This design was run with a modified .lib file in place of the original IHP SG13G2 PDK's. Gate delays, capacitances and power were changed (see the excerpt below), so these are not the results of the original IHP SG13G2. The PDK's .lef, .gds and wire RC files are unchanged.

$ cat src/rtl/ifq_pkg.sv
// Shared types and sizing helpers for the instruction fetch queue.
// Entry widths are fixed here so storage and interface agree everywhere.
package ifq_pkg;
    localparam int IFQ_DATA_W = 32;
    localparam int IFQ_PC_W   = 32;
    localparam int IFQ_DEPTH  = 4;

    typedef struct packed {
        logic [IFQ_PC_W-1:0]   pc;
        logic [IFQ_DATA_W-1:0] instr;
    } ifq_entry_t;

    function automatic int ifq_ptr_w(input int depth);
        return $clog2(depth);
    endfunction

    function automatic int ifq_cnt_w(input int depth);
        return $clog2(depth) + 1;
    endfunction
endpackage

$ cat src/rtl/ifq_read_fifo_if.sv
// Fetch/dispatch bundle of the instruction fetch queue.
// Handshake: a push happens when wr_en & ~full, a pop when rd_en & rd_valid,
// both taken on the rising clk edge; flush overrides both in the same cycle.
interface ifq_read_fifo_if #(
    parameter int DATA_W = 32,
    parameter int PC_W   = 32,
    parameter int DEPTH  = 4
) ();
    logic                     flush;
    logic                     wr_en;
    logic [PC_W-1:0]          wr_pc;
    logic [DATA_W-1:0]        wr_data;
    logic                     full;
    logic                     rd_en;
    logic                     rd_valid;
    logic [PC_W-1:0]          rd_pc;
    logic [DATA_W-1:0]        rd_data;
    logic [$clog2(DEPTH):0]   count;

    modport master (
        output flush, wr_en, wr_pc, wr_data, rd_en,
        input  full, rd_valid, rd_pc, rd_data, count
    );

    modport slave (
        input  flush, wr_en, wr_pc, wr_data, rd_en,
        output full, rd_valid, rd_pc, rd_data, count
    );
endinterface

$ cat src/rtl/ifq_ptr_ctrl.sv
// Pointer and occupancy tracking for the fetch queue; qualifies push/pop
// and derives full/rd_valid from the registered count only.
module ifq_ptr_ctrl
    import ifq_pkg::*;
#(
    parameter int DEPTH = IFQ_DEPTH
) (
    input  logic                     clk,
    input  logic                     rst,
    input  logic                     flush,
    input  logic                     wr_en,
    input  logic                     rd_en,
    output logic                     push,
    output logic [$clog2(DEPTH)-1:0] wr_ptr,
    output logic [$clog2(DEPTH)-1:0] rd_ptr,
    output logic [$clog2(DEPTH):0]   count,
    output logic                     full,
    output logic                     rd_valid
);
    localparam int PTR_W = ifq_ptr_w(DEPTH);
    localparam int CNT_W = ifq_cnt_w(DEPTH);

    logic pop;

    assign full     = (count == CNT_W'(DEPTH));
    assign rd_valid = (count != '0);
    // Flush suppresses both so that storage is untouched in the flush cycle.
    assign push     = wr_en & ~full & ~flush;
    assign pop      = rd_en & rd_valid & ~flush;

    always_ff @(posedge clk or posedge rst) begin
        if (rst) begin
            wr_ptr <= '0;
            rd_ptr <= '0;
            count  <= '0;
        end else if (flush) begin
            wr_ptr <= '0;
            rd_ptr <= '0;
            count  <= '0;
        end else begin
            if (push) wr_ptr <= wr_ptr + PTR_W'(1);
            if (pop)  rd_ptr <= rd_ptr + PTR_W'(1);
            case ({push, pop})
                2'b10:   count <= count + CNT_W'(1);
                2'b01:   count <= count - CNT_W'(1);
                default: count <= count;
            endcase
        end
    end
endmodule

$ cat src/rtl/ifq_read_fifo.sv
// Instruction fetch queue: circular entry storage with a first-word-fall-through
// read port; pointer/count bookkeeping lives in ifq_ptr_ctrl.
module ifq_read_fifo
    import ifq_pkg::*;
#(
    parameter int DEPTH = IFQ_DEPTH
) (
    input  logic           clk,
    input  logic           rst,
    ifq_read_fifo_if.slave bus
);
    logic                     push;
    logic [$clog2(DEPTH)-1:0] wr_ptr;
    logic [$clog2(DEPTH)-1:0] rd_ptr;

    ifq_entry_t mem [DEPTH];

    ifq_ptr_ctrl #(.DEPTH(DEPTH)) u_ptr (
        .clk      (clk),
        .rst      (rst),
        .flush    (bus.flush),
        .wr_en    (bus.wr_en),
        .rd_en    (bus.rd_en),
        .push     (push),
        .wr_ptr   (wr_ptr),
        .rd_ptr   (rd_ptr),
        .count    (bus.count),
        .full     (bus.full),
        .rd_valid (bus.rd_valid)
    );

    always_ff @(posedge clk or posedge rst) begin
        if (rst) begin
            for (int i = 0; i < DEPTH; i++) mem[i] <= '0;
        end else if (push) begin
            mem[wr_ptr] <= '{pc: bus.wr_pc, instr: bus.wr_data};
        end
    end

    // Head is read straight from storage: no write-to-read bypass.
    assign bus.rd_pc   = mem[rd_ptr].pc;
    assign bus.rd_data = mem[rd_ptr].instr;
endmodule

$ cat src/flat_wrapper.sv
// flat-port wrapper written by rule: the top's interface ports become plain ports
module ifq_read_fifo_flat import ifq_pkg::*;
#(
    parameter int DEPTH = IFQ_DEPTH
)
  (clk, rst, bus_flush, bus_wr_en, bus_wr_pc, bus_wr_data, bus_rd_en, bus_full, bus_rd_valid, bus_rd_pc, bus_rd_data, bus_count);
  ifq_read_fifo_if #(.DATA_W(IFQ_DATA_W), .PC_W(IFQ_PC_W), .DEPTH(DEPTH)) bus_i ();
  input  logic clk;
  input  logic rst;
  input wire logic [$bits(bus_i.flush)-1:0] bus_flush;
  input wire logic [$bits(bus_i.wr_en)-1:0] bus_wr_en;
  input wire logic [$bits(bus_i.wr_pc)-1:0] bus_wr_pc;
  input wire logic [$bits(bus_i.wr_data)-1:0] bus_wr_data;
  input wire logic [$bits(bus_i.rd_en)-1:0] bus_rd_en;
  output wire logic [$bits(bus_i.full)-1:0] bus_full;
  output wire logic [$bits(bus_i.rd_valid)-1:0] bus_rd_valid;
  output wire logic [$bits(bus_i.rd_pc)-1:0] bus_rd_pc;
  output wire logic [$bits(bus_i.rd_data)-1:0] bus_rd_data;
  output wire logic [$bits(bus_i.count)-1:0] bus_count;
  assign bus_i.flush = bus_flush;
  assign bus_i.wr_en = bus_wr_en;
  assign bus_i.wr_pc = bus_wr_pc;
  assign bus_i.wr_data = bus_wr_data;
  assign bus_i.rd_en = bus_rd_en;
  assign bus_full = bus_i.full;
  assign bus_rd_valid = bus_i.rd_valid;
  assign bus_rd_pc = bus_i.rd_pc;
  assign bus_rd_data = bus_i.rd_data;
  assign bus_count = bus_i.count;
  ifq_read_fifo #(.DEPTH(DEPTH)) u_core (.clk(clk), .rst(rst), .bus(bus_i));
endmodule
$ cat config.mk
export PLATFORM = ihp-sg13g2
export DESIGN_NAME = ifq_read_fifo_flat
export DESIGN_NICKNAME = d
export VERILOG_FILES = /design/src/rtl/ifq_pkg.sv /design/src/rtl/ifq_read_fifo_if.sv /design/src/rtl/ifq_ptr_ctrl.sv /design/src/rtl/ifq_read_fifo.sv /design/src/flat_wrapper.sv
export SDC_FILE = /design/constraint.sdc
export NUM_CORES = 1
export LEC_CHECK = 0
export BUFFER_PORTS_ARGS = -buffer_cell sg13g2_buf_2
export CORE_MARGIN = 24
export CORE_UTILIZATION = 50
export DETAILED_ROUTE_END_ITERATION = 8
export GPL_TIMING_DRIVEN = 0
export LIB_FILES = /design/modified/sg13g2_stdcell_typ_1p20V_25C.lib
export PLACE_DENSITY = 0.75
export SETUP_SLACK_MARGIN = 0.02
export SLEW_MARGIN = 5
export SYNTH_ARGS = -nofsm -noshare
export SYNTH_HDL_FRONTEND = slang
export SYNTH_SLANG_ARGS = --single-unit
$ cat constraint.sdc
create_clock -name clk -period 5 [get_ports clk]
set_input_delay 0.75 -clock clk [delete_from_list [all_inputs] [get_ports clk]]
set_output_delay 0.75 -clock clk [all_outputs]
set_load 0.1 [all_outputs]
$ cat ihp-sg13g2_excerpts/config.mk
# Some lines of ihp-sg13g2/config.mk
# A value set with ?= is a default, which the design's own settings replace.
export DONT_USE_CELLS += \
sg13g2_lgcp_1 \
sg13g2_sighold \
sg13g2_slgcp_1 \
sg13g2_dfrbp_2
export MIN_ROUTING_LAYER    ?= Metal2
export MAX_ROUTING_LAYER    ?= Metal5
$ cat ihp-sg13g2_excerpts/tech.lef
# Some lines of ihp-sg13g2/lef/sg13g2_tech.lef
LAYER Metal1
  TYPE ROUTING ;
  DIRECTION HORIZONTAL ;
  PITCH 0.42 ;
  WIDTH 0.16 ;
END Metal1
LAYER Metal2
  TYPE ROUTING ;
  DIRECTION VERTICAL ;
  PITCH 0.48 ;
  WIDTH 0.20 ;
END Metal2
LAYER Metal3
  TYPE ROUTING ;
  DIRECTION HORIZONTAL ;
  PITCH 0.42 ;
  WIDTH 0.20 ;
END Metal3
LAYER Metal4
  TYPE ROUTING ;
  DIRECTION VERTICAL ;
  PITCH 0.48 ;
  WIDTH 0.20 ;
END Metal4
LAYER Metal5
  TYPE ROUTING ;
  DIRECTION HORIZONTAL ;
  PITCH 0.42 ;
  WIDTH 0.20 ;
END Metal5
# Some lines of ihp-sg13g2/lef/sg13g2_stdcell.lef
SITE CoreSite
  CLASS CORE ;
  SIZE 0.48 BY 3.78 ;
END CoreSite
$ cat ihp-sg13g2_excerpts/setRC.tcl
# Some lines of ihp-sg13g2/setRC.tcl
# Resistance in kohm and capacitance in pF, per um of wire. Final timing uses extracted values instead.
set_layer_rc -layer Metal2 -resistance 2.53519E-03 -capacitance 1.69121E-04
set_layer_rc -layer Metal3 -resistance 1.54329E-03 -capacitance 1.82832E-04
set_layer_rc -layer Metal4 -resistance 6.31424E-04 -capacitance 1.66454E-04
set_layer_rc -layer Metal5 -resistance 6.84051E-04 -capacitance 8.57431E-05
set_wire_rc -signal -resistance 2.07259E-03 -capacitance 1.73072E-04
set_wire_rc -clock -resistance 2.48603E-03 -capacitance 1.44812E-04
$ cat ihp-sg13g2_excerpts/modified/cells.lib
/* Modified .lib (not the original IHP SG13G2 values) */
/* Excerpt of the modified library that the flow read. Cells: for some kinds of gate, the type with
   the most total area after synthesis of the first run. It also covers part of the worst setup path
   after synthesis of the first run. Delay tables are given for some arcs of that path, cut to the
   rows and columns near its slews and loads. Where several tables fit an arc's edges, the slowest
   sets its delay; tables that set no delay on this path are left out. The other tables are samples,
   cut to their first index points. Everything else is left out. */
/* /design/modified/sg13g2_stdcell_typ_1p20V_25C.lib (modified) */
library (sg13g2_stdcell_typ_1p20V_25C) {
  delay_model : table_lookup;
  capacitive_load_unit (1,pf);
  leakage_power_unit : "1pW";
  time_unit : "1ns";
  voltage_unit : "1V";
  input_threshold_pct_fall : 50;
  input_threshold_pct_rise : 50;
  nom_voltage : 1.2;
  output_threshold_pct_fall : 50;
  output_threshold_pct_rise : 50;
  slew_lower_threshold_pct_fall : 20;
  slew_lower_threshold_pct_rise : 20;
  slew_upper_threshold_pct_fall : 80;
  slew_upper_threshold_pct_rise : 80;
  power_lut_template (POWER_7x7ds1) {
    variable_1 : input_transition_time;
    variable_2 : total_output_net_capacitance;
  }
  lu_table_template (TIMING_DELAY_7x7ds1) {
    variable_1 : input_net_transition;
    variable_2 : total_output_net_capacitance;
  }
  power_lut_template (passive_POWER_7x1ds1) {
    variable_1 : input_transition_time;
  }
  cell (sg13g2_a221oi_1) {
    area : 14.5152;
    cell_leakage_power : 154.699;
    pin (Y) {
      direction : "output";
      function : "!((A1*A2)+(B1*B2)+C1)";
      timing () {
        related_pin : "A1";
        timing_sense : negative_unate;
        timing_type : combinational;
        cell_rise (TIMING_DELAY_7x7ds1) {
          index_1 ("0.0186, 0.0966, 0.174");
          index_2 ("0.001, 0.0234");
          values ( \
            "0.119605, 0.344232", \
            "0.151353, 0.378336", \
            "0.173388, 0.404043" \
          );
        }
      }
    }
    pin (A1) {
      direction : "input";
      capacitance : 0.00225458;
      rise_capacitance : 0.00223535;
      fall_capacitance : 0.00227381;
    }
    pin (A2) {
      direction : "input";
      capacitance : 0.00228188;
      rise_capacitance : 0.00231858;
      fall_capacitance : 0.00224518;
    }
    pin (B1) {
      direction : "input";
      capacitance : 0.00222264;
      rise_capacitance : 0.00221632;
      fall_capacitance : 0.00222897;
    }
    pin (B2) {
      direction : "input";
      capacitance : 0.00229565;
      rise_capacitance : 0.00234479;
      fall_capacitance : 0.00224651;
    }
    pin (C1) {
      direction : "input";
      capacitance : 0.00217048;
      rise_capacitance : 0.00222936;
      fall_capacitance : 0.00211161;
    }
  }
  cell (sg13g2_and2_1) {
    area : 9.072;
    cell_leakage_power : 287.605;
    pin (X) {
      direction : "output";
      function : "(A*B)";
      timing () {
        related_pin : "A";
        timing_sense : positive_unate;
        timing_type : combinational;
        cell_rise (TIMING_DELAY_7x7ds1) {
          index_1 ("0.0186, 0.0966");
          index_2 ("0.001, 0.0234");
          values ( \
            "0.0662975, 0.135082", \
            "0.0984872, 0.168245" \
          );
        }
      }
    }
    pin (A) {
      direction : "input";
      capacitance : 0.00188149;
      rise_capacitance : 0.00188283;
      fall_capacitance : 0.00188015;
    }
    pin (B) {
      direction : "input";
      capacitance : 0.00187673;
      rise_capacitance : 0.00191623;
      fall_capacitance : 0.00183723;
    }
  }
  cell (sg13g2_buf_1) {
    area : 7.2576;
    pin (X) {
      direction : "output";
      function : "A";
      timing () {
        related_pin : "A";
        timing_sense : positive_unate;
        timing_type : combinational;
        cell_rise (TIMING_DELAY_7x7ds1) {
          index_1 ("0.0186, 0.0966");
          index_2 ("0.001, 0.0234");
          values ( \
            "0.054671, 0.126847", \
            "0.0912717, 0.164151" \
          );
        }
      }
    }
    pin (A) {
      direction : "input";
      capacitance : 0.00190125;
      rise_capacitance : 0.00192589;
      fall_capacitance : 0.0018766;
    }
  }
  cell (sg13g2_buf_16) {
    area : 45.36;
    cell_leakage_power : 1454.66;
    pin (X) {
      direction : "output";
      function : "A";
      internal_power () {
        related_pin : "A";
        rise_power (POWER_7x7ds1) {
          index_1 ("0.0186, 0.0966, 0.174");
          index_2 ("0.001, 0.3744");
          values ( \
            "0.0600629, 0.0668401", \
            "0.0591185, 0.0638224", \
            "0.0600806, 0.0627915" \
          );
        }
      }
    }
    pin (A) {
      direction : "input";
      capacitance : 0.0143219;
      rise_capacitance : 0.0145621;
      fall_capacitance : 0.0140818;
    }
  }
  cell (sg13g2_buf_4) {
    area : 14.5152;
    pin (X) {
      direction : "output";
      function : "A";
      timing () {
        related_pin : "A";
        timing_sense : positive_unate;
        timing_type : combinational;
        cell_rise (TIMING_DELAY_7x7ds1) {
          index_1 ("0.0966, 0.174, 0.3294");
          index_2 ("0.001, 0.0936");
          values ( \
            "0.123818, 0.208289", \
            "0.156276, 0.243467", \
            "0.204618, 0.297712" \
          );
        }
      }
    }
    pin (A) {
      direction : "input";
      capacitance : 0.00310981;
      rise_capacitance : 0.00324173;
      fall_capacitance : 0.00297789;
    }
  }
  cell (sg13g2_dfrbpq_1) {
    area : 48.9888;
    cell_leakage_power : 689.197;
    pin (Q) {
      direction : "output";
      function : "IQ";
      timing () {
        related_pin : "CLK";
        timing_sense : non_unate;
        timing_type : rising_edge;
        cell_rise (TIMING_DELAY_7x7ds1) {
          index_1 ("0.0186, 0.0966");
          index_2 ("0.001, 0.0234, 0.039");
          values ( \
            "0.153186, 0.217125, 0.259575", \
            "0.190005, 0.254508, 0.297071" \
          );
        }
      }
    }
    pin (CLK) {
      direction : "input";
      capacitance : 0.00243732;
      rise_capacitance : 0.00261303;
      fall_capacitance : 0.00223232;
      internal_power () {
        rise_power (passive_POWER_7x1ds1) {
          index_1 ("0.0186, 0.0966");
          values ( \
            "0.0122619, 0.0118332" \
          );
        }
      }
    }
    pin (D) {
      direction : "input";
      capacitance : 0.00124927;
      rise_capacitance : 0.00124039;
      fall_capacitance : 0.00125815;
    }
    pin (RESET_B) {
      direction : "input";
      capacitance : 0.00447626;
      rise_capacitance : 0.004485;
      fall_capacitance : 0.00446897;
    }
    ff (IQ,IQN) {
      clear : "RESET_B'";
      clocked_on : "CLK";
      next_state : "D";
    }
  }
  cell (sg13g2_inv_1) {
    area : 5.4432;
    cell_leakage_power : 122.856;
    pin (Y) {
      direction : "output";
      function : "!(A)";
      timing () {
        related_pin : "A";
        timing_sense : negative_unate;
        timing_type : combinational;
        cell_rise (TIMING_DELAY_7x7ds1) {
          index_1 ("0.0186, 0.0966");
          index_2 ("0.001, 0.0234");
          values ( \
            "0.0160405, 0.0662196", \
            "0.0310701, 0.0993556" \
          );
        }
      }
    }
    pin (A) {
      direction : "input";
      capacitance : 0.00229396;
      rise_capacitance : 0.00233536;
      fall_capacitance : 0.00225257;
    }
  }
  cell (sg13g2_mux2_1) {
    area : 18.144;
    cell_leakage_power : 246.339;
    pin (X) {
      direction : "output";
      function : "(!S*A0)+(S*A1)";
      internal_power () {
        related_pin : "S";
        rise_power (POWER_7x7ds1) {
          index_1 ("0.0186, 0.0966");
          index_2 ("0.001, 0.0234");
          values ( \
            "0.00798756, 0.00832249", \
            "0.00790718, 0.00822512" \
          );
        }
      }
    }
    pin (A0) {
      direction : "input";
      capacitance : 0.00250249;
      rise_capacitance : 0.00254071;
      fall_capacitance : 0.00246427;
    }
    pin (A1) {
      direction : "input";
      capacitance : 0.00259615;
      rise_capacitance : 0.00263421;
      fall_capacitance : 0.00255809;
    }
    pin (S) {
      direction : "input";
      capacitance : 0.00454528;
      rise_capacitance : 0.00458693;
      fall_capacitance : 0.00450363;
    }
  }
  cell (sg13g2_mux4_1) {
    area : 38.1024;
    pin (X) {
      direction : "output";
      function : "(A0*(!S0*!S1))+(A1*(S0*!S1))+(A2*(!S0*S1))+(A3*(S0*S1))";
      timing () {
        related_pin : "S0";
        timing_sense : negative_unate;
        timing_type : combinational;
        when : "(A2 * !A3 * S1)";
        cell_fall (TIMING_DELAY_7x7ds1) {
          index_1 ("0.0966, 0.174");
          index_2 ("0.039, 0.0648, 0.108");
          values ( \
            "0.437345, 0.51173, 0.631195", \
            "0.467764, 0.542371, 0.661915" \
          );
        }
      }
    }
    pin (A0) {
      direction : "input";
      capacitance : 0.00250416;
      rise_capacitance : 0.00254329;
      fall_capacitance : 0.00246503;
    }
    pin (A1) {
      direction : "input";
      capacitance : 0.00248377;
      rise_capacitance : 0.0025205;
      fall_capacitance : 0.00244705;
    }
    pin (A2) {
      direction : "input";
      capacitance : 0.00250295;
      rise_capacitance : 0.00254052;
      fall_capacitance : 0.00246537;
    }
    pin (A3) {
      direction : "input";
      capacitance : 0.00255853;
      rise_capacitance : 0.00259505;
      fall_capacitance : 0.002522;
    }
    pin (S0) {
      direction : "input";
      capacitance : 0.0074239;
      rise_capacitance : 0.00884759;
      fall_capacitance : 0.00600021;
    }
    pin (S1) {
      direction : "input";
      capacitance : 0.00451624;
      rise_capacitance : 0.00456597;
      fall_capacitance : 0.00446652;
    }
  }
  cell (sg13g2_nand2_1) {
    area : 7.2576;
    cell_leakage_power : 156.804;
    pin (Y) {
      direction : "output";
      function : "!(A*B)";
      timing () {
        related_pin : "A";
        timing_sense : negative_unate;
        timing_type : combinational;
        cell_rise (TIMING_DELAY_7x7ds1) {
          index_1 ("0.0186, 0.0966, 0.174");
          index_2 ("0.001, 0.0234");
          values ( \
            "0.0204462, 0.0781743", \
            "0.039335, 0.116562", \
            "0.0487614, 0.146977" \
          );
        }
      }
    }
    pin (A) {
      direction : "input";
      capacitance : 0.00213559;
      rise_capacitance : 0.00216645;
      fall_capacitance : 0.00210472;
    }
    pin (B) {
      direction : "input";
      capacitance : 0.00220381;
      rise_capacitance : 0.00229106;
      fall_capacitance : 0.00211655;
    }
  }
  cell (sg13g2_nor2_1) {
    area : 7.2576;
    cell_leakage_power : 101.167;
    pin (Y) {
      direction : "output";
      function : "!(A+B)";
      timing () {
        related_pin : "A";
        timing_sense : negative_unate;
        timing_type : combinational;
        cell_rise (TIMING_DELAY_7x7ds1) {
          index_1 ("0.0186, 0.0966");
          index_2 ("0.001, 0.0234, 0.039");
          values ( \
            "0.0440453, 0.181563, 0.275831", \
            "0.0688911, 0.214242, 0.308827" \
          );
        }
      }
    }
    pin (A) {
      direction : "input";
      capacitance : 0.0031319;
      rise_capacitance : 0.00310255;
      fall_capacitance : 0.00316126;
    }
    pin (B) {
      direction : "input";
      capacitance : 0.00300663;
      rise_capacitance : 0.00308255;
      fall_capacitance : 0.0029307;
    }
  }
  cell (sg13g2_o21ai_1) {
    area : 9.072;
    cell_leakage_power : 127.906;
    pin (Y) {
      direction : "output";
      function : "!((A1+A2)*B1)";
      timing () {
        related_pin : "A1";
        timing_sense : negative_unate;
        timing_type : combinational;
        cell_rise (TIMING_DELAY_7x7ds1) {
          index_1 ("0.0186, 0.0966, 0.174");
          index_2 ("0.001, 0.0234, 0.039");
          values ( \
            "0.0942465, 0.315314, 0.466687", \
            "0.134441, 0.361005, 0.512778", \
            "0.160576, 0.400109, 0.552437" \
          );
        }
      }
    }
    pin (A1) {
      direction : "input";
      capacitance : 0.00343898;
      rise_capacitance : 0.00353346;
      fall_capacitance : 0.0033445;
    }
    pin (A2) {
      direction : "input";
      capacitance : 0.00340741;
      rise_capacitance : 0.00359809;
      fall_capacitance : 0.00321673;
    }
    pin (B1) {
      direction : "input";
      capacitance : 0.00327382;
      rise_capacitance : 0.00336561;
      fall_capacitance : 0.00318203;
    }
  }
  cell (sg13g2_or3_1) {
    area : 12.7008;
    cell_leakage_power : 245.065;
    pin (X) {
      direction : "output";
      function : "(A+B+C)";
      timing () {
        related_pin : "A";
        timing_sense : positive_unate;
        timing_type : combinational;
        cell_rise (TIMING_DELAY_7x7ds1) {
          index_1 ("0.0186, 0.0966");
          index_2 ("0.001, 0.0234");
          values ( \
            "0.0645564, 0.132197", \
            "0.105442, 0.173477" \
          );
        }
      }
    }
    pin (A) {
      direction : "input";
      capacitance : 0.0018419;
      rise_capacitance : 0.00184942;
      fall_capacitance : 0.0018344;
    }
    pin (B) {
      direction : "input";
      capacitance : 0.00179462;
      rise_capacitance : 0.00182071;
      fall_capacitance : 0.00176852;
    }
    pin (C) {
      direction : "input";
      capacitance : 0.00170619;
      rise_capacitance : 0.00177457;
      fall_capacitance : 0.00163781;
    }
  }
  cell (sg13g2_xor2_1) {
    area : 14.5152;
    cell_leakage_power : 236.566;
    pin (X) {
      direction : "output";
      function : "(A^B)";
      timing () {
        related_pin : "A";
        timing_sense : non_unate;
        timing_type : combinational;
        cell_rise (TIMING_DELAY_7x7ds1) {
          index_1 ("0.0186, 0.0966, 0.174");
          index_2 ("0.001, 0.0234");
          values ( \
            "0.0710587, 0.230707", \
            "0.105681, 0.270758", \
            "0.126868, 0.304472" \
          );
        }
      }
    }
    pin (A) {
      direction : "input";
      capacitance : 0.0042515;
      rise_capacitance : 0.0043021;
      fall_capacitance : 0.00420089;
    }
    pin (B) {
      direction : "input";
      capacitance : 0.00380035;
      rise_capacitance : 0.00386041;
      fall_capacitance : 0.00374029;
    }
  }
}
# results with the modified .lib
# [The excerpt's cells in the synthesized netlist of the first run]
[synth_cell_usage] cell_type="dfrbpq_1" n=263 total_area_um2=12884.1
[synth_cell_usage] cell_type="mux2_1" n=256 total_area_um2=4644.9
[synth_cell_usage] cell_type="mux4_1" n=64 total_area_um2=2438.6
[synth_cell_usage] cell_type="buf_16" n=12 total_area_um2=544.3
[synth_cell_usage] cell_type="buf_4" n=6 total_area_um2=87.1
[synth_cell_usage] cell_type="buf_1" n=7 total_area_um2=50.8
[synth_cell_usage] cell_type="nor2_1" n=6 total_area_um2=43.5
[synth_cell_usage] cell_type="nand2_1" n=5 total_area_um2=36.3
[synth_cell_usage] cell_type="o21ai_1" n=4 total_area_um2=36.3
[synth_cell_usage] cell_type="a221oi_1" n=2 total_area_um2=29.0
[synth_cell_usage] cell_type="xor2_1" n=2 total_area_um2=29.0
[synth_cell_usage] cell_type="inv_1" n=5 total_area_um2=27.2
[synth_cell_usage] cell_type="and2_1" n=2 total_area_um2=18.1
[synth_cell_usage] cell_type="or3_1" n=1 total_area_um2=12.7
[synth_cell_usage] cell_type="types not in the excerpt (15)" n=44 total_area_um2=660.4
[synth_cell_usage] cell_type="all cells" n=679 total_area_um2=21542.3

# [Worst setup path after synthesis of the first run, arc by arc]
# Ideal clock, no wire load.
[synth_launch] path_kind="reg-to-output" launch_clock_arrival_ns=0.0000
[synth_path_arcs] cell_type="dfrbpq_1" arc="CLK -> Q" edges="rise -> rise" input_transition_ns=0.0000 load_cap_pF=0.0019 cell_delay_ns=0.1470
[synth_path_arcs] cell_type="buf_1" arc="A -> X" edges="rise -> rise" input_transition_ns=0.0203 load_cap_pF=0.0067 cell_delay_ns=0.0739
[synth_path_arcs] cell_type="buf_2" arc="A -> X" edges="rise -> rise" input_transition_ns=0.0413 load_cap_pF=0.0574 cell_delay_ns=0.1674
[synth_path_arcs] cell_type="buf_4" arc="A -> X" edges="rise -> rise" input_transition_ns=0.1381 load_cap_pF=0.0885 cell_delay_ns=0.2224
[synth_path_arcs] cell_type="mux4_1" arc="S0 -> X" edges="rise -> fall" input_transition_ns=0.1140 load_cap_pF=0.1000 cell_delay_ns=0.6160
[synth_path_end] arrival_time_ns=1.2267 required_time_ns=4.2500 slack_ns=3.0233

# results with the modified .lib
==> metrics.cfg, run 1 <==
[status]
status=finished clean

[routing]
metal4WireLength_um=202
wl_metal3_um=18600
drtIter0Drc=273
wire_per_inst_um=42.0
drt-pass1-iter-count=4
vias=6581
drtAntennaViolNets=0
drc=0
via_per_inst=6.88
routed_wl_um=40100
metal2_length_um=21300

[pwr]
leakage_nw=1770
finalPower_w=0.00705
power.density_nw_per_um2=277
power.switching_w=0.00153
p_comb_frac=0.178
ir_drop_mv=3.30
p_int_w=0.00552
seqPwrFrac=0.591
swShare=0.217
clockPowerShare=0.231

[critical_path]
path_common_cell=buf_1
crit_required_ns=4.25
crit_fanout=8
cp_num_buf_inv=6
cp_top_family=buffers and inverters
crit_path_end_kind=primary output
cp_slowest_cell=mux4_1
worstSetupStartpointType=flip-flop
cp_cell_sequence=buf_1, buf_2, buf_1, buf_4, buf_1, mux4_1, buf_2
cp.arrival_ns=2.41
crit_type=flip-flop to primary output
slowest_delay_ns=0.45

[die]
core_um2=42300
initial_core_util=0.509
fp.dieW_um=256
pin_count=138
dieHeight_um=256
die_area_um2=65300
tap-cell-count=0
rows=54

[placement]
port-buffer-count=135
hpwl_um=30400
place.gp.congestion=0.535

[global_route]
grt_overflow=0
grt_usage=0.0817
grt_max_degree=9
antenna_found_initial=0
grt_pass1_wl_um=60400
grt_pass1_vias=7620

[cts]
cts-buffers-inserted=42
clk_pin_slew_worst_paths_ns=0.03
cts.sinks=263
htree_levels=3
holdBufCountCts=0
clk_path_buf_depth=3
cts_setup_buffers=0
cts_root_buffer=buf_8
cts_tree=built
insertion_delay_ns=0.33
cts_resized=0

[finish]
num-fill-cells=1928
syn2layout_area_growth_pct=18.2
diodes=0
layout_commonest_cell=dfrbpq_1
nets=1019
drive_above_1_share=0.242
final_cell_mix=dfrbpq_1 (263), mux2_1 (256), buf_2 (145), buf_1 (99), mux4_1 (64)

[logic_synthesis]
syn_nets=748
synth_cell_types=29
avgSynthCellArea_um2=31.7
synth_compound_area_frac=0.00505
synth_comb_area_leader=multiplexers
synth_top_area_share=0.598
synth_mux_area_frac=0.329
synthFlopType=dfrbpq_1
synth_xor_area_frac=0.00202
synth_cells=679
ys_ff_latch=263
synth_warnings=1
synth_top_cell_by_area=dfrbpq_1
synthTopCellsByArea=dfrbpq_1 (60%), mux2_1 (22%), mux4_1 (11%), buf_16 (2.5%), buf_8 (1.8%)
synthSimpleGateAreaFrac=0.0114
syn-cell-area_um2=21500
yosysSeqAreaShare=0.598

[timing]
hold_violations=0
holdWs_ns=0.329
min_period_ns=3.16
tightest_slew_ns=0.645
fin_crit_sh=0.632
fin_skew_ns=0.00736
setup_viol=0
fmax_mhz=316
maxSlewViolCount=0
rsz0062_at_grt=no
drv_fanout=0
max_slew_margin=0.743

[flow_run]
maxCapViolCount=0

[worst_hold_path]
min_path_type=flip-flop to flip-flop

Yosys cell counts, drive strengths merged (2+ instances only):
cell type	instances
mux2	256
nor2	7
inv	5
nand4	2
nor2b	3
nand3	2
nand2	5
buf	51
and2	2
a21oi	3
dfrbpq	263
o21ai	4
a221oi	2
mux4	64
xor2	2
registers in the layout, summed over array words and instances, names as in the netlist:
name / flops
u_core.mem: 256
u_core.u_ptr.count: 3
u_core.u_ptr.rd_ptr: 2
u_core.u_ptr.wr_ptr: 2
path summary, 6_finish.rpt:
kind,startpoint,to,slack [ns],cells after the start
hold reg to reg,u_core.u_ptr.wr_ptr[1],u_core.u_ptr.wr_ptr[1],0.33,2
min in group asynchronous,rst,u_core.mem[95],1.02,4
hold / removal,u_core.u_ptr.wr_ptr[1],u_core.u_ptr.wr_ptr[1],0.33,2
setup reg to reg,u_core.u_ptr.count[0],u_core.mem[8],2.76,10
setup / recovery,u_core.u_ptr.rd_ptr[0],bus_rd_pc[13],1.84,7
max in group asynchronous,rst,u_core.mem[168],3.30,6
worst register-to-register path: stages, from the launching register on:
cell,delay [ns]
dfrbpq_1,0.18
buf_8,0.08
buf_1,0.14
nor2_2,0.11
a21oi_2,0.12
nand4_1,0.09
buf_8,0.10
buf_1,0.50
buf_16,0.23
buf_1,0.28
mux2_1,0.29
cell families (layout without fill, tap and decap cells):
| family | Yosys count | count (layout) |
|---|---|---|
| AOI/OAI and AO/OA | 10 | 10 |
| xor gates and xnor gates | 3 | 3 |
| buffers and inverters | 56 | 333 |
| DFF | 263 | 263 |
| muxes | 320 | 320 |
| and+or+nand+nor | 27 | 27 |
power groups by stage:
stage                     registers [W]  logic, W  clock network, W
after floorplan                 0.00416   0.00105                 0
after global placement          0.00423   0.00123                 0
after detailed placement        0.00419   0.00127                 0
after CTS                       0.00417   0.00127           0.00163
after global routing            0.00421   0.00133           0.00171
final                           0.00416   0.00125           0.00163
metal layers:
layer   vias to the layer above  global-route usage  share of wire
Metal1                     3374                   -              -
Metal2                     3161               0.198           0.53
Metal3                       46               0.135           0.46
Metal4                        0            0.000133         0.0050
Metal5                        -                   0              0
per-stage QoR:
| stage | cells | instance area, um2 | util | setup slack (ns) | setup TNS (ns) |
|---|---|---|---|---|---|
| 2_1_floorplan | 679 | 21500 | - | 0.993 | 0 |
| 3_3_place_gp | 814 | 22800 | 0.538 | -0.368 | -69.85 |
| 3_5_place_dp | 906 | 23400 | 0.554 | 2.16 | 0 |
| 4_1_cts | 956 | 25500 | 0.602 | 1.78 | 0 |
| 5_1_grt | 956 | 25500 | 0.602 | 1.68 | 0 |
| 6_report | 956 | 25500 | 0.602 | 1.84 | 0 |
final cells by class:
type / count / area [um2] / area share
plain buffers: 51 / 1150 / 0.0452
clock buffers: 49 / 2030 / 0.0796
clock inverters: 1 / 5.44 / 0.000214
inverters: 5 / 27.2 / 0.00107
multi-input cells: 360 / 7480 / 0.294
flip-flops and latches: 263 / 12900 / 0.506
repair buffers: 227 / 1890 / 0.0743
(Power assumes the default switching activity.)
==> run 2, diff against run 1 <==
--- a/config.mk
+++ b/config.mk
@@ -11,7 +11,7 @@
 export DETAILED_ROUTE_END_ITERATION = 8
 export GPL_TIMING_DRIVEN = 0
 export LIB_FILES = /design/modified/sg13g2_stdcell_typ_1p20V_25C.lib
-export PLACE_DENSITY = 0.75
+export PLACE_DENSITY = 0.78
 export SETUP_SLACK_MARGIN = 0.02
 export SLEW_MARGIN = 5
 export SYNTH_ARGS = -nofsm -noshare
==> constraint.sdc (replaced) <==
create_clock -name clk -period 2.8 [get_ports clk]
set_input_delay 0.42 -clock clk [delete_from_list [all_inputs] [get_ports clk]]
set_output_delay 0.42 -clock clk [all_outputs]
set_load 0.1 [all_outputs]
# results with the modified .lib
==> run 2 against run 1 <==
  * Cell area is the same
  * Clock skew is essentially flat
  * Worst hold slack lost 0.024 ns
  * Clock-buffer cell count is the same
  * Die area is the same
  * Sequential power grew 79%
  * Largest cell class unchanged
  * First-iteration DRC count grew 15%
==> metrics.cfg, run 2 (same netlist as run 1, synthesis figures left out) <==
[global_route]
use_metal3=0.135
top_usage_layer=Metal2
grt_pass1_wl_um=60300
grt_max_degree=9
grt_usage=0.0815
antenna_found_initial=0
grt_use_metal2=0.197
grt_overflow=0
grt_pass1_vias=7594
grt.metal4_usage=0.000199

[pwr]
swShare=0.217
leakage_nw=1780
power.density_nw_per_um2=494
clockPowerShare=0.230
p_comb_frac=0.179
seqPwrFrac=0.591
power.switching_w=0.00274
p_int_w=0.00985
ir_drop_mv=15.1
finalPower_w=0.0126

[timing]
holdWs_ns=0.305
fin_crit_sh=0.925
final.setup.tns_ns=0
tightest_slew_ns=0.610
fin_skew_ns=0.00721
maxSlewViolCount=0
rsz0062_at_grt=no
setup_viol=0
min_period_ns=2.59
drv_fanout=0
fmax_mhz=386
hold_violations=0
max_slew_margin=0.757

[finish]
final_cell_mix=dfrbpq_1 (263), mux2_1 (256), buf_2 (148), buf_1 (95), mux4_1 (64)
nets=1018
fin_area_um2=25500
diodes=0
layout_commonest_cell=dfrbpq_1
num-fill-cells=1900
syn2layout_area_growth_pct=18.2
top_register=u_core.mem
layout.cells.non_filler=955
largest_register_ff_count=256
drive_above_1_share=0.246
reg_top3=u_core.mem (256), u_core.u_ptr.count (3)

[routing]
drtIter0Drc=314
drtAntennaViolNets=0
drt-pass1-iter-count=4
routed_wl_um=40300
vias=6565
drc=0
wire_per_inst_um=42.2
via_per_inst=6.87

[status]
status=finished clean

[placement]
port-buffer-count=135
place.gp.congestion=0.540
placed_cells=905
placed_area_um2=23400
hpwl_um=30600

[cts]
cts.sinks=263
clk_path_buf_depth=3
cts_tree=built
clk_pin_slew_worst_paths_ns=0.03
htree_levels=3
holdBufCountCts=0
cts_root_buffer=buf_8
cts-buffers-inserted=42
insertion_delay_ns=0.32

[die]
dieHeight_um=256
initial_core_util=0.509
core_um2=42300
pin_count=138
rows=54
fp.dieW_um=256
tap-cell-count=0
die_area_um2=65300

[flow_run]
maxCapViolCount=0

[critical_path]
worstSetupStartpointType=flip-flop
r2r.worst_path.cells=11
rrSetupSlack_ns=0.52
crit_path_end_kind=primary output
cp.arrival_ns=2.17
r2r_start=u_core.u_ptr.count[0]
crit_fanout=8
rr_endpoint=u_core.mem[191]
crit_required_ns=2.38
crit_type=flip-flop to primary output

[worst_hold_path]
holdPathEnd=u_core.u_ptr.count[0]
hold_start=bus_wr_en
min_delay_path_depth=2
min_path_type=input port to flip-flop

[run 2: metal layers]
layer,wire length [um],up-vias
Metal5,0,-
Metal4,144,0
Metal3,18800,32
Metal2,21400,3150
Metal1,-,3383
[run 2: worst max-delay path by stage]
stage	start	end	slack (ns)	depth (start not counted)
final	u_core.u_ptr.rd_ptr[1]	bus_rd_data[30]	0.21	7
after global routing	u_core.u_ptr.rd_ptr[1]	bus_rd_data[30]	0.04	7
after CTS	u_core.u_ptr.rd_ptr[0]	bus_rd_pc[13]	0.09	7
after detailed placement	u_core.u_ptr.rd_ptr[0]	bus_rd_pc[13]	0.24	7
after global placement	rst	u_core.u_ptr.count[1]	-0.16	2
after floorplan	rst	u_core.mem[0]	0.63	1
[run 2: layout make-up]
type / count / area [um2] / share of cell area
flip-flops and latches: 263 / 12900 / 0.506
multi-input cells: 360 / 7480 / 0.294
clock buffers: 49 / 2030 / 0.0796
repair buffers: 226 / 1890 / 0.0742
plain buffers: 51 / 1150 / 0.0452
inverters: 5 / 29.0 / 0.00114
clock inverters: 1 / 5.44 / 0.000214
[run 2: repair_timing]
| item | in CTS | in global routing |
|---|---|---|
| endpoints found under the setup margin | 9 | 4 |
| gates resized for setup | 2 | 1 |
| setup buffers | 0 | 0 |
| pin swaps | 0 | 0 |
[run 2: through the flow]
stage | utilization | setup WS [ns]
finish | 0.602 | 0.210
global route | 0.602 | 0.0418
CTS | 0.602 | 0.0926
detailed placement | 0.554 | 0.238
global placement | 0.538 | -0.163
floorplan | - | 0.625
[run 2: worst max-delay path, stage by stage, from the launching register on]
cell      delay (ns)
dfrbpq_1        0.18
buf_1           0.08
buf_2           0.11
buf_2           0.23
buf_2           0.22
buf_1           0.36
mux4_1          0.41
buf_2           0.23
[run 2: power by group through the flow]
| stage | clock network [W] | logic (W) | registers (W) |
|---|---|---|---|
| after floorplan | 0 | 0.00187 | 0.00738 |
| after global placement | 0 | 0.00219 | 0.00750 |
| after detailed placement | 0 | 0.00226 | 0.00748 |
| after CTS | 0.00292 | 0.00228 | 0.00744 |
| after global routing | 0.00306 | 0.00238 | 0.00751 |
| final | 0.00290 | 0.00225 | 0.00744 |
==> run 3, diff against run 2 <==
--- a/config.mk
+++ b/config.mk
@@ -6,6 +6,7 @@
 export NUM_CORES = 1
 export LEC_CHECK = 0
 export BUFFER_PORTS_ARGS = -buffer_cell sg13g2_buf_2
+export CORE_ASPECT_RATIO = 0.7
 export CORE_MARGIN = 24
 export CORE_UTILIZATION = 50
 export DETAILED_ROUTE_END_ITERATION = 8
# results with the modified .lib
==> run 3 against run 2 <==
  * Combinational power hardly changed
  * Routed wire length is 2.8% lower
  * Setup slack better by 0.030 ns
  * Global-route usage is 0.37 points lower
  * Critical path type unchanged
  * Sequential cell count stayed put
  * Power hardly changed
  * First-iteration DRC count is 36% lower
  * Clock power hardly changed
  * Sequential share of layout area hardly changed
  * Via count is 2.3% lower
  * Critical path depth stayed put
  * Critical endpoint is now bus_rd_pc[21]
  * Cell count is 0.10% lower
==> metrics.cfg, run 3 (same netlist as run 1, synthesis figures left out) <==
[finish]
drive_above_1_share=0.248
final_cell_mix=dfrbpq_1 (263), mux2_1 (256), buf_2 (150), buf_1 (92), mux4_1 (64)
syn2layout_area_growth_pct=18.2
num-fill-cells=1929
largest_register_ff_count=256
diodes=0
layout_commonest_cell=dfrbpq_1
top_register=u_core.mem
reg_top3=u_core.mem (256), u_core.u_ptr.count (3)
fin_area_um2=25500
nets=1017

[critical_path]
cp.arrival_ns=2.14
crit_path_end_kind=primary output
crit_fanout=8
crit_required_ns=2.38
worstSetupStartpointType=flip-flop
crit_type=flip-flop to primary output

[worst_hold_path]
min_path_type=input port to flip-flop

[routing]
routed_wl_um=39200
wire_per_inst_um=41.1
drtAntennaViolNets=0
drtIter0Drc=202
via_per_inst=6.73
vias=6416
drc=0
drt-pass1-iter-count=4

[global_route]
grt_usage=0.0778
grt_pass1_wl_um=58200
grt_max_degree=9
grt_overflow=0
grt_pass1_vias=7497
antenna_found_initial=0

[timing]
final.setup.tns_ns=0
fin_skew_ns=0.0101
hold_violations=0
setup_viol=0
min_period_ns=2.56
fin_crit_sh=0.914
max_slew_margin=0.755
drv_fanout=0
tightest_slew_ns=0.615
maxSlewViolCount=0
rsz0062_at_grt=no
fmax_mhz=391

[placement]
hpwl_um=29600
place.gp.congestion=0.526
placed_area_um2=23400
port-buffer-count=135

[die]
initial_core_util=0.511
pin_count=138
fp.dieW_um=296
tap-cell-count=0
dieHeight_um=222
core_um2=42100
rows=45
die_area_um2=65600

[pwr]
power.density_nw_per_um2=494
finalPower_w=0.0126
swShare=0.217
p_int_w=0.00985
ir_drop_mv=2.92
seqPwrFrac=0.591
clockPowerShare=0.231
power.switching_w=0.00273
leakage_nw=1750
p_comb_frac=0.178

[cts]
cts.sinks=263
cts_setup_buffers=0
clk_path_buf_depth=3
cts_tree=built
clk_pin_slew_worst_paths_ns=0.03
cts-buffers-inserted=42
cts_root_buffer=buf_8
insertion_delay_ns=0.32
htree_levels=3

[flow_run]
maxCapViolCount=0

[status]
status=finished clean

run 3: repair_timing:
item | CTS | global route
gates resized for setup | 4 | 1
hold buffers | 0 | 0
setup endpoints to repair | 18 | 1
run 3: worst paths after layout:
kind                       slack (ns)              startpoint                endpoint  depth (start not counted)
hold reg to reg                  0.33  u_core.u_ptr.wr_ptr[1]  u_core.u_ptr.wr_ptr[1]                          2
setup reg to reg                 0.57   u_core.u_ptr.count[0]         u_core.mem[191]                         11
min in group asynchronous        0.63                     rst  u_core.u_ptr.wr_ptr[0]                          4
max in group asynchronous        1.23                     rst         u_core.mem[191]                          7
hold / removal                   0.29               bus_wr_en   u_core.u_ptr.count[0]                          2
setup / recovery                 0.24  u_core.u_ptr.rd_ptr[1]           bus_rd_pc[21]                          7
run 3: metrics by stage:
step	util	cells	hold WS, ns	setup slack, ns
final	0.604	954	0.290	0.240
after global routing	0.604	954	0.266	0.0484
after CTS	0.604	954	0.271	0.132
after detailed placement	0.556	904	0.329	0.327
after global placement	0.540	814	0.316	-0.127
after floorplan	-	679	0.297	0.625
run 3: final cells by class:
type                            instances  area [um2]  area share
Buffer                                 51        1150      0.0452
Clock buffer                           49        2030      0.0796
Clock inverter                          1        5.44    0.000214
Inverter                                5        29.0     0.00114
Multi-Input combinational cell        360        7480       0.294
Sequential cell                       263       12900       0.506
Timing Repair Buffer                  225        1890      0.0741
run 3: power groups by stage:
stage | Clock (W) | Sequential, W | Combinational, W
6_report | 0.00291 | 0.00744 | 0.00224
5_1_grt | 0.00305 | 0.00751 | 0.00236
4_1_cts | 0.00292 | 0.00744 | 0.00226
3_5_place_dp | 0 | 0.00748 | 0.00226
3_3_place_gp | 0 | 0.00750 | 0.00218
2_1_floorplan | 0 | 0.00738 | 0.00187
run 3: critical path, cell delays in order, from the launching register on:
cell and delay, ns:
dfrbpq_1 0.17, buf_1 0.08, buf_2 0.13, buf_1 0.30, buf_1 0.26, buf_1 0.34, mux4_1 0.30, buf_2 0.25
run 3: per-layer routing:
layer / routed length, um / GRT usage / share of wire / vias up
Metal1: - / - / - / 3376
Metal2: 20400 / 0.180 / 0.52 / 3008
Metal3: 18700 / 0.136 / 0.48 / 32
Metal4: 123 / 0 / 0.0031 / 0
Metal5: 0 / 0 / 0 / -
